### src/rtl/lane_serializer.sv
// -----------------------------------------------------------------------------
// lane_serializer
//
// Purpose:
//   Sits downstream of the 4-lane unique-value buffer. Watches the four
//   parallel slot outputs, detects when a lane presents a new item (valid and
//   either newly valid or carrying different data than last cycle), captures
//   it into a per-lane holding register, and serializes the captured items
//   onto a single valid/ready stream tagged with the source lane. Lanes are
//   granted round-robin, starting with lane 0 after reset.
//
// Ports:
//   clk_in          in   1       single clock, all state on rising edge
//   reset_n_in      in   1       asynchronous, active-low reset
//   lane_data_0..3  in   DATA_W  per-lane slot data
//   lane_valid_0..3 in   1       per-lane slot valid
//   out_data        out  DATA_W  serialized item
//   out_lane        out  2       source lane of out_data
//   out_valid       out  1       item presented
//   out_ready       in   1       consumer accepts when out_valid && out_ready
//   drop_count      out  CNT_W   saturating count of items lost to overwrite
//
// Configuration:
//   LANE_SERIALIZER_DROP_COUNT_EN
//     defined   : drop_count counts overwrite events (0..4 per cycle) and
//                 saturates at all-ones.
//     undefined : no counter logic; drop_count is tied to zero.
// -----------------------------------------------------------------------------
module lane_serializer #(
  parameter int DATA_W = 8,
  parameter int CNT_W  = 16
) (
  input  logic              clk_in,
  input  logic              reset_n_in,
  input  logic [DATA_W-1:0] lane_data_0,
  input  logic [DATA_W-1:0] lane_data_1,
  input  logic [DATA_W-1:0] lane_data_2,
  input  logic [DATA_W-1:0] lane_data_3,
  input  logic              lane_valid_0,
  input  logic              lane_valid_1,
  input  logic              lane_valid_2,
  input  logic              lane_valid_3,
  output logic [DATA_W-1:0] out_data,
  output logic [1:0]        out_lane,
  output logic              out_valid,
  input  logic              out_ready,
  output logic [CNT_W-1:0]  drop_count
);

  // Gather the flat lane ports into arrays so the per-lane logic can loop.
  logic [DATA_W-1:0] laneData [4];
  logic [3:0]        laneValid;

  assign laneData[0] = lane_data_0;
  assign laneData[1] = lane_data_1;
  assign laneData[2] = lane_data_2;
  assign laneData[3] = lane_data_3;
  assign laneValid   = {lane_valid_3, lane_valid_2, lane_valid_1, lane_valid_0};

  // Registered state
  logic [3:0]        prev_valid_q;
  logic [DATA_W-1:0] prev_data_q [4];
  logic [3:0]        pending_q, pending_d;
  logic [DATA_W-1:0] hold_q [4];
  logic [DATA_W-1:0] hold_d [4];
  logic [1:0]        rr_ptr_q, rr_ptr_d;
  logic [DATA_W-1:0] out_data_q, out_data_d;
  logic [1:0]        out_lane_q, out_lane_d;
  logic              out_valid_q, out_valid_d;

  // Combinational helpers
  logic [3:0]        newItem;
  logic [1:0]        winner;
  logic              anyPending;
  logic              loadEn;
  logic [3:0]        loaded;

  // A lane only produces an item on a rising valid or a data change; a lane
  // held valid with the same data is the same item and must not repeat.
  always_comb begin
    newItem = '0;
    for (int i = 0; i < 4; i++) begin
      newItem[i] = laneValid[i] &&
                   (!prev_valid_q[i] || (laneData[i] != prev_data_q[i]));
    end
  end

  // Round-robin search: scan the lanes after the last winner, wrapping, and
  // take the first one with a captured item.
  always_comb begin
    logic [1:0] idx;
    winner     = rr_ptr_q;
    anyPending = 1'b0;
    idx        = rr_ptr_q;
    for (int k = 1; k <= 4; k++) begin
      idx = rr_ptr_q + 2'(k);
      if (!anyPending && pending_q[idx]) begin
        winner     = idx;
        anyPending = 1'b1;
      end
    end
  end

  // The output register may take a new item whenever it is empty or its
  // current item is being accepted this cycle.
  assign loadEn = !out_valid_q || out_ready;

  always_comb begin
    loaded = '0;
    if (loadEn && anyPending) begin
      loaded[winner] = 1'b1;
    end
  end

  // Per-lane capture. A new arrival always wins over the clear caused by the
  // lane being loaded, so an item arriving the same cycle its predecessor
  // leaves stays pending rather than being lost.
  always_comb begin
    pending_d = pending_q;
    for (int i = 0; i < 4; i++) begin
      hold_d[i] = hold_q[i];
      if (loaded[i]) begin
        pending_d[i] = 1'b0;
      end
      if (newItem[i]) begin
        pending_d[i] = 1'b1;
        hold_d[i]    = laneData[i];
      end
    end
  end

  // Output stage: hold under backpressure, otherwise load the winner or go
  // idle. out_data/out_lane keep their last value when going idle.
  always_comb begin
    out_data_d  = out_data_q;
    out_lane_d  = out_lane_q;
    out_valid_d = out_valid_q;
    rr_ptr_d    = rr_ptr_q;
    if (loadEn) begin
      if (anyPending) begin
        out_data_d  = hold_q[winner];
        out_lane_d  = winner;
        out_valid_d = 1'b1;
        rr_ptr_d    = winner;
      end else begin
        out_valid_d = 1'b0;
      end
    end
  end

  // All datapath and control state. rr_ptr resets to 3 so lane 0 is the
  // first lane searched after reset.
  always_ff @(posedge clk_in or negedge reset_n_in) begin
    if (!reset_n_in) begin
      prev_valid_q <= '0;
      pending_q    <= '0;
      rr_ptr_q     <= 2'd3;
      out_data_q   <= '0;
      out_lane_q   <= '0;
      out_valid_q  <= 1'b0;
      for (int i = 0; i < 4; i++) begin
        prev_data_q[i] <= '0;
        hold_q[i]      <= '0;
      end
    end else begin
      prev_valid_q <= laneValid;
      pending_q    <= pending_d;
      rr_ptr_q     <= rr_ptr_d;
      out_data_q   <= out_data_d;
      out_lane_q   <= out_lane_d;
      out_valid_q  <= out_valid_d;
      for (int i = 0; i < 4; i++) begin
        prev_data_q[i] <= laneData[i];
        hold_q[i]      <= hold_d[i];
      end
    end
  end

  assign out_data  = out_data_q;
  assign out_lane  = out_lane_q;
  assign out_valid = out_valid_q;

`ifdef LANE_SERIALIZER_DROP_COUNT_EN
  logic [3:0]       dropEvt;
  logic [2:0]       dropSum;
  logic [CNT_W:0]   dropSumWide;
  logic [CNT_W-1:0] drop_count_q, drop_count_d;

  // A drop is an arrival that overwrites a still-pending item which is not
  // leaving through the output this same cycle.
  always_comb begin
    dropSum = '0;
    for (int i = 0; i < 4; i++) begin
      dropEvt[i] = newItem[i] && pending_q[i] && !loaded[i];
      dropSum    = dropSum + {2'b00, dropEvt[i]};
    end
  end

  // One extra bit of headroom detects overflow for saturation.
  always_comb begin
    dropSumWide  = {1'b0, drop_count_q} + (CNT_W+1)'(dropSum);
    drop_count_d = dropSumWide[CNT_W] ? '1 : dropSumWide[CNT_W-1:0];
  end

  always_ff @(posedge clk_in or negedge reset_n_in) begin
    if (!reset_n_in) begin
      drop_count_q <= '0;
    end else begin
      drop_count_q <= drop_count_d;
    end
  end

  assign drop_count = drop_count_q;
`else
  assign drop_count = '0;
`endif

endmodule
### config.mk
export PLATFORM = ihp-sg13g2
export DESIGN_NAME = lane_serializer
export DESIGN_NICKNAME = d
export VERILOG_FILES = /design/src/rtl/lane_serializer.sv
export SDC_FILE = /design/constraint.sdc
export NUM_CORES = 1
export LEC_CHECK = 0
export BUFFER_PORTS_ARGS = -buffer_cell sg13g2_buf_2
export CELL_PAD_IN_SITES_DETAIL_PLACEMENT = 0
export CELL_PAD_IN_SITES_GLOBAL_PLACEMENT = 1
export CORE_ASPECT_RATIO = 1.1
export CORE_MARGIN = 20
export CORE_UTILIZATION = 45
export DETAILED_ROUTE_END_ITERATION = 10
export GPL_TIMING_DRIVEN = 0
export PLACE_DENSITY_LB_ADDON = 0.1
export RECOVER_POWER = 25
export SLEW_MARGIN = 20
export SYNTH_ARGS = -nofsm -noshare
export SYNTH_HDL_FRONTEND = slang
export SYNTH_SLANG_ARGS = --single-unit
### constraint.sdc
create_clock -name clk_in -period 3 [get_ports clk_in]
set_clock_uncertainty 0.2 [all_clocks]
set_input_delay 0.15 -clock clk_in [delete_from_list [all_inputs] [get_ports clk_in]]
set_output_delay 0.15 -clock clk_in [all_outputs]
set_load 0.01 [all_outputs]
# Yosys cells after proc, flatten, opt, wreduce, memory -nomap -nowiden
# Cells that the tools add are included.
[classes] magnitude_cmp=7 add_sub_neg=3 n_mux=31 bitwise=1 n_reduce_logical=27 n_eq_ne=4
[op_table] cell="inequality test 8 bit" n=4
[op_table] cell="two-way mux 1 bit" n=18
[op_table] cell="binary-select mux 8 bit (select 2 bit)" n=1
[op_table] cell="two-way mux 8 bit" n=2
[op_table] cell="less-than comparator 2 x 3 -> 1 bit (second input constant)" n=5
[op_table] cell="logical AND 1 bit" n=9
[op_table] cell="binary-select mux 1 bit (select 2 bit)" n=4
[op_table] cell="zero test 1 bit" n=8
[op_table] cell="two-way mux 2 bit" n=4
[op_table] cell="nonzero test 2 bit" n=4
[op_table] cell="logical OR 1 bit" n=5
[op_table] cell="adder 2 bit (second input constant)" n=2
[op_table] cell="two-way mux 4 bit" n=1
[op_table] cell=">= comparator 3 bit (second input constant)" n=1
[op_table] cell="inverter 2 -> 3 bit" n=1
[op_table] cell="adder 2 x 1 -> 2 bit (second input constant)" n=1
[op_table] cell="demux 1 bit (select 2 bit)" n=1
[op_table] cell=">= comparator 2 x 1 -> 1 bit (second input constant)" n=1
[op_table] cell="AND reduction 2 bit" n=1
[word_totals] output_inout_bits=27 in_bits=39 regBits=85

# Depth between registers and ports, before layout
# Gate-level depths: netlist of the first run.
[depth] word_depth=20 depth_mapped=7

# Worst setup path after synthesis of the first run
# OpenSTA, ideal clock, no wires.
[synth_timing] kind="register to register" startpoint="register rr_ptr_q[1]" endpoint="register out_data_q[6], in the netlist out_data[6]" arrival_ns=0.908 stages_incl_launch_ff=7 n_path_buf=1 slack_ns=1.754 synth_period_minus_slack_ns=1.246 required_time_ns=2.662 cell_sequence="dfrbpq_1 -> mux2_1 -> nand2_2 -> buf_1 -> and2_1 -> a22oi_1 -> a221oi_1"
[synth_via] elab_chain_len=17 word_cells_on_any_way=30
[synth_rtl] element="from (decl)" line_no="66" text="logic [1:0] rr_ptr_q, rr_ptr_d;"
[synth_rtl] element="from (signal assigned)" line_no="168" text="rr_ptr_q <= rr_ptr_d;"
[synth_rtl] element="adder 2 x 1 -> 2 bit" line_no="96" text="idx = rr_ptr_q + 2'(k);"
[synth_rtl] element="binary-select mux 1 bit (select 2 bit)" line_no="97" text="if (!anyPending && pending_q[idx]) begin"
[synth_rtl] element="two-way mux 1 bit (implied by the code)" line_no="97"
[synth_rtl] element="two-way mux 1 bit" line_no="97"
[synth_rtl] element="zero test 1 bit" line_no="97"
[synth_rtl] element="logical AND 1 bit" line_no="97"
[synth_rtl] element="two-way mux 1 bit" line_no="97"
[synth_rtl] element="zero test 1 bit" line_no="97"
[synth_rtl] element="logical AND 1 bit" line_no="97"
[synth_rtl] element="two-way mux 1 bit" line_no="97"
[synth_rtl] element="zero test 1 bit" line_no="97"
[synth_rtl] element="logical AND 1 bit" line_no="97"
[synth_rtl] element="two-way mux 2 bit" line_no="97"
[synth_rtl] element="inverter 2 -> 3 bit (implied by the code)" line_no="141" text="out_data_d = hold_q[winner];"
[synth_rtl] element="binary-select mux 8 bit (select 2 bit)" line_no="141"
[synth_rtl] element="two-way mux 8 bit (implied by the code) (2 in a row)" line_no="141"
[synth_rtl] element="to (signal assigned)" line_no="169" text="out_data_q <= out_data_d;"
[synth_rtl] element="to (decl)" line_no="67" text="logic [DATA_W-1:0] out_data_q, out_data_d;"
# Parallel ways exist; a longest one is shown, timed or not. The select of a mux whose other input is x is not followed.
# A chain may end at the register's enable or synchronous reset.

# Worst setup path in the final report of the first run
[layout_timing] startpoint="register pending_q[1]" endpoint="register out_data_q[0], in the netlist out_data[0]"
[layout_via] elab_chain_len=16 word_cells_on_any_way=27
[layout_rtl] element="from (decl)" line_no="63" text="logic [3:0] pending_q, pending_d;"
[layout_rtl] element="from (signal assigned)" line_no="167" text="pending_q <= pending_d;"
[layout_rtl] element="binary-select mux 1 bit (select 2 bit)" line_no="97"
[layout_rtl] element="two-way mux 1 bit (implied by the code)" line_no="97"
[layout_rtl] element="two-way mux 1 bit" line_no="97"
[layout_rtl] element="zero test 1 bit" line_no="97"
[layout_rtl] element="logical AND 1 bit" line_no="97"
[layout_rtl] element="two-way mux 1 bit" line_no="97"
[layout_rtl] element="zero test 1 bit" line_no="97"
[layout_rtl] element="logical AND 1 bit" line_no="97"
[layout_rtl] element="two-way mux 1 bit" line_no="97"
[layout_rtl] element="zero test 1 bit" line_no="97"
[layout_rtl] element="logical AND 1 bit" line_no="97"
[layout_rtl] element="two-way mux 2 bit" line_no="97"
[layout_rtl] element="inverter 2 -> 3 bit (implied by the code)" line_no="141"
[layout_rtl] element="binary-select mux 8 bit (select 2 bit)" line_no="141"
[layout_rtl] element="two-way mux 8 bit (implied by the code) (2 in a row)" line_no="141"
# Parallel ways exist; a longest one is shown, timed or not. The select of a mux whose other input is x is not followed.

==> flow_summary.ini, run 1 <==
[run_status]
status = complete, but fails checks
violations = fanout limit

[synthesis]
synth.avg_cell_area_um2 = 23.4
synth_xor_area_frac = 0.0708
synth-simple-area-share = 0.0827
yosysWarnings = 1
synth_area_mm2 = 0.00656
synthMuxAreaShare = 0.0941
ys_seq_area_frac = 0.635
synth_compound_area_frac = 0.0660
synth.area.top_cells = dfrbpq_1, mux2_1, xnor2_1
synth_top_area_share = 0.635
ys_seq_elements = 85
synth_comb_area_leader = multiplexers
synth_cells = 280
synth_cell_types = 30
synth_top_area_cell = dfrbpq_1

[floorplanning]
die_x_um = 155
start_util = 0.473
fp-row-count = 32
taps = 0
die_h_um = 167
die_area_mm2 = 0.0258
placeableCoreArea_mm2 = 0.0139
io_pins = 66

[placement]
placed_area_mm2 = 0.00730
dpl.hpwl_um = 8760
portBuffers = 49
placed_cells = 370
gp_congestion = 0.500

[finish]
area_growth_pct = 26.4
final_nets = 466
final_area_mm2 = 0.00829
layout.cells.non_filler = 436
num_antenna_cells = 0
drive_gt1_frac = 0.0940

[power_and_ir_drop]
p_switching_uw = 690
ir_worst_vdd_mv = 5.68
p_int_uw = 2490
p_leak_uw = 0.405
p_per_area_mw_per_mm2 = 384
switching_share = 0.217
p_clk_frac = 0.219
p_seq_frac = 0.563
power_frac_comb = 0.218
finalPower_uw = 3180

[clocking]
cts_root_buf = buf_4
worstSkewPairLatency_ps = 330
cts.path.max_buffers = 2
cts_htree_levels = 4
cts_buffers = 17
cts.sinks = 85
clkTransAtPathRegs_ps = 30
cts_tree = built

[critical_path]
cp_common_cell = buf_1
slowest_delay_ps = 310
path_buf_inv = 3
cpLargestDelayFamily = simple AND/OR/NAND/NOR gates
end_kind = flip-flop
start_kind = flip-flop
crit_path_cell_trace = nor4_1, nor2_2, buf_1, and3_2, buf_4, buf_1, a221oi_1
cp_max_fo = 8
crit_type = reg2reg
cp.required_ps = 2980
critical_path_arrival_ps = 1740
cp_slowest_cell = nor4_1

[detailed_routing]
ant_nets = 0
drtPass1Iterations = 4
routed_via_density = 5.61
initialDrtViolationCount = 99
drc = 0
vias = 2445
totalWireLength_um = 11500
wl_per_cell_um = 26.4

[sta]
rsz0062_at_grt = no
max_freq_mhz = 568
finalHoldViolCount = 0
slew_headroom = 0.878
fin_crit_sh = 0.587
drv_fanout = 1
setup_viol = 0
maxSlewViolCount = 0
worstMarginPinSlew_ps = 305
setup_tns_ps = 0
min_period_ps = 1760

[job]
maxCapViolations = 0

[hold_path]
hp-class = in2reg

[grt]
grt_overflow = 0
grt_use_total = 0.0630
grt_pass1_vias = 2664
grt_max_degree = 17
antenna_found_initial = 0
grt_first_pass_wirelength_um = 17900
## Yosys cell counts, drive strengths merged
cell type / n
nor3: 1
nor4: 5
a21o: 2
nand2b: 3
inv: 4
nor2b: 4
and2: 19
xor2: 16
buf: 27
a21oi: 3
nand3: 10
nor2: 9
dfrbpq: 85
tielo: 1
and3: 1
a22oi: 16
a221oi: 8
nand3b: 1
or2: 2
mux2: 34
o21ai: 10
xnor2: 16
nand2: 3
## state kept, by name, indices dropped and copies added, names as in the netlist
name          cells
out_data          8
hold_q           32
prev_valid_q      4
rr_ptr_q          2
out_valid         1
pending_q         4
prev_data_q      32
out_lane          2
## cell families after synthesis
kind of cell | after synthesis
other | 1
XOR/XNOR | 32
multiplexers | 34
flip-flops | 85
AND/OR/NAND/NOR | 58
buffers and inverters | 31
AO/OA/AOI/OAI | 39
## power groups by stage
stage	sequential, uW	combinational, uW	clock (uW)
floorplan	1790	445	0
global placement	1810	636	0
detailed placement	1810	673	0
CTS	1800	704	717
global route	1800	754	758
finish	1790	695	697
## cell usage in the layout (no fill, tap or decap), types with 8 or more instances in the layout
cell type / Yosys / routed
nand3_1: 10 / 10
xor2_1: 16 / 16
inv_1: 4 / 15
buf_2: 0 / 10
and2_1: 19 / 19
a221oi_1: 8 / 8
dlygate4sd3_1: 0 / 38
o21ai_1: 10 / 10
buf_4: 8 / 9
a22oi_1: 16 / 16
dfrbpq_1: 85 / 85
tielo: 1 / 16
xnor2_1: 16 / 16
buf_1: 17 / 82
buf_8: 1 / 17
mux2_1: 34 / 34
nor2_1: 8 / 8
## area by class of cell
class	instances	area, um2
tie cells	16	116
multi-input cells	163	2050
clock inverters	11	59.9
repair buffers	113	1180
fillers	724	5580
clock buffers	17	392
flip-flops and latches	85	4160
plain buffers	27	308
inverters	4	21.8
## per-layer routing
metal	global-route usage	vias to the layer above	wire (um)
Metal3	0.100	12	5240
Metal4	0	0	91
Metal1	-	1323	-
Metal5	0	-	0
Metal2	0.158	1110	6190
## worst paths after layout
kind                       slack (ps)                         to  cells after the start                     start
max                              1240    out_data[0]$_DFFE_PN0P_                      7  pending_q[1]$_DFFE_PN0P_
min                                80  prev_valid_q[1]$_DFF_PN0_                      2              lane_valid_1
max reg2reg                      1240    out_data[0]$_DFFE_PN0P_                      7  pending_q[1]$_DFFE_PN0P_
min reg2reg                       110    out_lane[1]$_DFFE_PN0P_                      1   out_lane[1]$_DFFE_PN0P_
max in group asynchronous        1720  prev_data_q[20]$_DFF_PN0_                      5                reset_n_in
min in group asynchronous         360  prev_data_q[17]$_DFF_PN0_                      3                reset_n_in
## metrics by stage
step / setup WS [ps] / hold WS, ps / utilization
final: 1240 / 79.6 / 0.598
after detailed placement: 1370 / 48.6 / 0.526
after global placement: 1360 / 47.5 / 0.513
after global routing: 1140 / 39.6 / 0.598
after floorplan: 1750 / -17.8 / -
after CTS: 1310 / 4.81 / 0.602
## what timing repair did
action	CTS	global route
endpoints found under the hold margin	73	1
hold buffers	37	1
gates resized for setup	0	0
setup buffers	0	0
No activity file was read; power rests on OpenSTA's default activity.
==> run 2: changes to the inputs <==
--- a/config.mk
+++ b/config.mk
@@ -10,7 +10,7 @@
 export CELL_PAD_IN_SITES_GLOBAL_PLACEMENT = 1
 export CORE_ASPECT_RATIO = 1.1
 export CORE_MARGIN = 20
-export CORE_UTILIZATION = 45
+export CORE_UTILIZATION = 42
 export DETAILED_ROUTE_END_ITERATION = 10
 export GPL_TIMING_DRIVEN = 0
 export PLACE_DENSITY_LB_ADDON = 0.1
==> constraint.sdc (replaced) <==
create_clock -name clk_in -period 1.5 [get_ports clk_in]
set_clock_uncertainty 0.2 [all_clocks]
set_input_delay 0.075 -clock clk_in [delete_from_list [all_inputs] [get_ports clk_in]]
set_output_delay 0.075 -clock clk_in [all_outputs]
set_load 0.01 [all_outputs]
==> run 2 against run 1 <==
Net effect:
- clock-buffer cell count is the same
- critical endpoint is now hold_q[3]$_DFFE_PN0P_
- the flow still finishes with violations (fanout limit)
- worst hold slack worse by 61 ps
- sequential share of layout area down 2.7 points
- largest cell class unchanged
- first-iteration DRC count decreased by 13%
- final cell count grew 7.1%
- global-route usage is 0.25 points lower
- routed wire length is 5.8% higher
- cell area grew 6.0%
==> flow_summary.ini, run 2 (synthesis results as in run 1) <==
[hold_path]
hold_start = lane_data_0[5]
hp-class = in2reg
holdPathEnd = prev_data_q[29]$_DFF_PN0_
holdPathStages = 2

[critical_path]
end_kind = flip-flop
crit_path_cell_trace = dlygate4sd3_1, buf_2, xor2_1, nor4_2, nand3_1, o21ai_1, buf_4, buf_4, mux2_1
rr_worst_depth = 7
cp_max_fo = 8
r2r-start = prev_data_q[31]$_DFF_PN0_
start_kind = primary input
cp_slowest_cell = dlygate4sd3_1
cp.required_ps = 1520
cpLargestDelayFamily = buffers and inverters
slowest_delay_ps = 370
critical_path_arrival_ps = 1470
crit_type = in2reg
regToRegEndpoint = hold_q[30]$_DFFE_PN0P_
cp_common_cell = buf_4
ff2ff_setup_slack_ps = 80
path_buf_inv = 4

[sta]
slew_headroom = 0.898
finalHoldViolCount = 0
setup_viol = 0
drv_fanout = 1
maxSlewViolCount = 0
fin_hold_ws_ps = 18.7
min_period_ps = 1450
fin_ws_ps = 50.2
max_freq_mhz = 690
worstMarginPinSlew_ps = 255
fin_crit_sh = 0.967

[finish]
area_growth_pct = 34.0
drive_gt1_frac = 0.152
final_area_mm2 = 0.00879
fillCellCount = 777
seq_area_mm2 = 0.00417
num_antenna_cells = 0
multi_input_area_mm2 = 0.00210
final_common_cell = dfrbpq_1
mostFrequentLayoutCells = dfrbpq_1, buf_1, dlygate4sd3_1, mux2_1, buf_2
final_nets = 497
layout.cells.non_filler = 467

[placement]
placed_area_mm2 = 0.00731
placed_cells = 371
place_ws_ps = -122
dpl.hpwl_um = 8840
gp_congestion = 0.499
portBuffers = 49

[power_and_ir_drop]
p_leak_uw = 0.439
p_seq_frac = 0.550
finalPower_uw = 6530
p_clk_frac = 0.216
switching_share = 0.218
power_frac_comb = 0.233
ir_worst_vdd_mv = 10.9
p_switching_uw = 1430
p_per_area_mw_per_mm2 = 743
p_int_uw = 5100

[detailed_routing]
initialDrtViolationCount = 86
routed_via_density = 5.38
drc = 0
vias = 2513
wl_per_cell_um = 26.1
drtPass1Iterations = 4
totalWireLength_um = 12200
ant_nets = 0

[clocking]
cts_buffers = 17
cts_htree_levels = 4
worstSkewPairLatency_ps = 340
cts_root_buf = buf_4
cts_tree = built
cts.sinks = 85
clkTransAtPathRegs_ps = 30
cts.path.max_buffers = 2

[run_status]
status = complete, but fails checks
violations = fanout limit

[floorplanning]
placeableCoreArea_mm2 = 0.0148
die_x_um = 159
io_pins = 66
start_util = 0.444
die_area_mm2 = 0.0272
taps = 0
die_h_um = 171
fp-row-count = 33

[grt]
antenna_found_initial = 0
grt_overflow = 0
grt_max_degree = 17
grt_use_total = 0.0605
grt_first_pass_wirelength_um = 18200
grt_pass1_vias = 2640

[job]
maxCapViolations = 0
==> run 2: cell count changes in the layout (fill, tap and decap cells not counted), sizes merged <==
cell / change
dlygate4sd3: +17
buf: +14
==> run 2: per-layer routing <==
| layer | wire length [um] | vias up | GRT usage |
|---|---|---|---|
| Metal1 | - | 1385 | - |
| Metal2 | 6740 | 1100 | 0.155 |
| Metal3 | 5280 | 24 | 0.0949 |
| Metal4 | 156 | 4 | 0 |
| Metal5 | 8 | - | 0 |
==> run 2: what timing repair did <==
item	in CTS	in global routing
hold buffers	42	13
setup buffers	1	12
hold endpoints to repair	80	13
gates resized for setup	10	10
pin swaps	1	6
endpoints found under the setup margin	40	38
==> run 2: power by group through the flow <==
stage | clock network (uW) | logic, uW | registers, uW
2_1_floorplan | 0 | 890 | 3590
6_report | 1410 | 1520 | 3590
4_1_cts | 1440 | 1450 | 3600
3_3_place_gp | 0 | 1270 | 3630
5_1_grt | 1530 | 1660 | 3630
3_5_place_dp | 0 | 1350 | 3620
==> run 2: worst max path at each step <==
stage	start	end	slack, ps	depth (start not counted)
after global routing	lane_data_3[2]	hold_q[4]$_DFFE_PN0P_	-30	9
final	lane_data_3[4]	hold_q[3]$_DFFE_PN0P_	50	9
after global placement	reset_n_in	prev_data_q[17]$_DFF_PN0_	-60	1
after CTS	rr_ptr_q[0]$_DFFE_PN1P_	out_data[6]$_DFFE_PN0P_	10	8
after detailed placement	rr_ptr_q[1]$_DFFE_PN1P_	out_data[6]$_DFFE_PN0P_	-120	8
after floorplan	rr_ptr_q[1]$_DFFE_PN1P_	out_data[6]$_DFFE_PN0P_	250	6
==> run 2: layout make-up <==
cell class / instances / area share
plain buffers: 27 / 0.0351
flip-flops and latches: 85 / 0.475
clock buffers: 17 / 0.0446
clock inverters: 11 / 0.00681
repair buffers: 144 / 0.185
inverters: 4 / 0.00248
multi-input cells: 163 / 0.238
tie cells: 16 / 0.0132
==> run 2: metrics by stage <==
stage	utilization	TNS, ps
6_report	0.594	0
5_1_grt	0.594	-168
4_1_cts	0.573	0
3_5_place_dp	0.494	-1280
3_3_place_gp	0.481	-3770
2_1_floorplan	-	0
==> run 3: changes to the inputs <==
--- a/config.mk
+++ b/config.mk
@@ -13,7 +13,7 @@
 export CORE_UTILIZATION = 42
 export DETAILED_ROUTE_END_ITERATION = 10
 export GPL_TIMING_DRIVEN = 0
-export PLACE_DENSITY_LB_ADDON = 0.1
+export PLACE_DENSITY = 0.87
 export RECOVER_POWER = 25
 export SLEW_MARGIN = 20
 export SYNTH_ARGS = -nofsm -noshare
==> run 3 against run 2 <==
Net effect:
- critical path depth decreased by 1
- sequential share of layout area down 0.40 points
- total power increased by 1.1%
- the run still ends with fanout limit unresolved
- setup slack got worse by 37 ps
- maximum frequency fell by 2.5%
==> flow_summary.ini, run 3 (synthesis results as in run 1) <==
[finish]
fillCellCount = 714
multi_input_area_mm2 = 0.00210
num_antenna_cells = 0
layout.cells.non_filler = 477
drive_gt1_frac = 0.136
mostFrequentLayoutCells = buf_1, dfrbpq_1, dlygate4sd3_1, mux2_1
final_nets = 507
area_growth_pct = 35.2
seq_area_mm2 = 0.00417
final_common_cell = buf_1

[clocking]
cts_tree = built
cts.path.max_buffers = 2
worstSkewPairLatency_ps = 340
clkTransAtPathRegs_ps = 40
cts_buffers = 17
cts.sinks = 85
cts_root_buf = buf_4
cts_htree_levels = 4

[critical_path]
r2r-start = pending_q[1]$_DFFE_PN0P_
cp_common_cell = buf_2
slowest_delay_ps = 220
end_kind = flip-flop
critical_path_arrival_ps = 1490
regToRegEndpoint = pending_q[3]$_DFFE_PN0P_
ff2ff_setup_slack_ps = 10
cp_max_fo = 8
crit_path_cell_trace = nor4_2, buf_2, or2_1, a21oi_1, buf_4, buf_2, and2_1, o21ai_1
rr_worst_depth = 8
cp_slowest_cell = dfrbpq_2
crit_type = reg2reg
start_kind = flip-flop
cp.required_ps = 1510

[grt]
grtUsagemetal4 = 0
grt_first_pass_wirelength_um = 18000
grt_use_total = 0.0601
antenna_found_initial = 0
grt_pass1_vias = 2756
grt_overflow = 0
use_metal2 = 0.163
grtUsagemetal3 = 0.0880
grt_max_degree = 17
grt_busiest_layer = Metal2

[power_and_ir_drop]
power_frac_comb = 0.245
p_switching_uw = 1470
p_per_area_mw_per_mm2 = 745
p_seq_frac = 0.543
p_leak_uw = 0.449
finalPower_uw = 6600
p_clk_frac = 0.212
switching_share = 0.222
p_int_uw = 5130
ir_worst_vdd_mv = 13.3

[job]
maxCapViolations = 0

[floorplanning]
fp-row-count = 33
die_x_um = 159
die_h_um = 171
placeableCoreArea_mm2 = 0.0148
io_pins = 66
die_area_mm2 = 0.0272
start_util = 0.444
taps = 0

[sta]
maxSlewViolCount = 0
slew_headroom = 0.897
min_period_ps = 1490
setup_tns_ps = 0
fin_ws_ps = 13.2
worstMarginPinSlew_ps = 259
drv_fanout = 1
fin_crit_sh = 0.991
finalHoldViolCount = 0
fin_hold_ws_ps = 28.4
setup_viol = 0
max_freq_mhz = 673

[detailed_routing]
wl_per_cell_um = 25.8
drtPass1Iterations = 4
drc = 0
vias = 2655
totalWireLength_um = 12300
ant_nets = 0
routed_via_density = 5.57
initialDrtViolationCount = 128

[placement]
portBuffers = 49
dpl.hpwl_um = 8680
gp_congestion = 0.519
place_ws_ps = -124
placed_cells = 371

[hold_path]
hp-class = in2reg
hold_start = lane_data_2[2]
holdPathStages = 2
holdPathEnd = prev_data_q[10]$_DFF_PN0_

[run_status]
status = complete, but fails checks
violations = fanout limit
==> run 3: cell count changes in the layout (fill, tap and decap cells not counted), sizes merged <==
cell and change:
dlygate4sd3 -2, buf +12
==> run 3: how the worst max path moves through the flow <==
stage | start | endpoint | slack [ps] | cells after the start
finish | pending_q[1]$_DFFE_PN0P_ | pending_q[3]$_DFFE_PN0P_ | 10 | 8
global route | lane_data_0[6] | hold_q[26]$_DFFE_PN0P_ | -60 | 9
CTS | rr_ptr_q[0]$_DFFE_PN1P_ | out_data[5]$_DFFE_PN0P_ | 5 | 8
detailed placement | rr_ptr_q[1]$_DFFE_PN1P_ | out_data[5]$_DFFE_PN0P_ | -120 | 8
global placement | reset_n_in | prev_data_q[5]$_DFF_PN0_ | -30 | 1
floorplan | rr_ptr_q[1]$_DFFE_PN1P_ | out_data[6]$_DFFE_PN0P_ | 250 | 6
==> run 3: timing repair <==
action	in CTS	in global routing
setup buffers	14	13
setup endpoints to repair	41	41
hold buffers	40	13
endpoints found under the hold margin	79	13
gates cloned	0	0
pin swaps	2	8
gates resized for setup	12	20
==> run 3: area by class of cell <==
cell class,instances,share of cell area
inverters,4,0.00246
flip-flops and latches,85,0.471
clock inverters,11,0.00675
repair buffers,154,0.192
multi-input cells,163,0.236
clock buffers,17,0.0442
plain buffers,27,0.0348
tie cells,16,0.0131
==> run 3: power groups by stage <==
stage | clock [uW] | sequential [uW] | combinational [uW]
after floorplan | 0 | 3590 | 890
after global placement | 0 | 3600 | 1280
after detailed placement | 0 | 3610 | 1360
after CTS | 1420 | 3590 | 1470
after global routing | 1500 | 3610 | 1730
final | 1400 | 3580 | 1610
==> run 3: critical path, delay by kind of cell (launching register included) <==
kind	cells	cell delay, ps
DFF	1	220
and+or+nand+nor	3	410
AOI/OAI and AO/OA	2	160
buffers and inverters	3	350
==> run 3: stage by stage <==
stage	utilization	area, um2
3_3_place_gp	0.481	7110
4_1_cts	0.577	8540
3_5_place_dp	0.494	7310
5_1_grt	0.599	8870
2_1_floorplan	-	6670
6_report	0.599	8870
==> run 3: per-layer routing <==
metal,vias to the layer above,wire [um],share of wire
Metal2,1176,6850,0.56
Metal4,0,447,0.036
Metal5,-,0,0
Metal1,1405,-,-
Metal3,74,5000,0.41
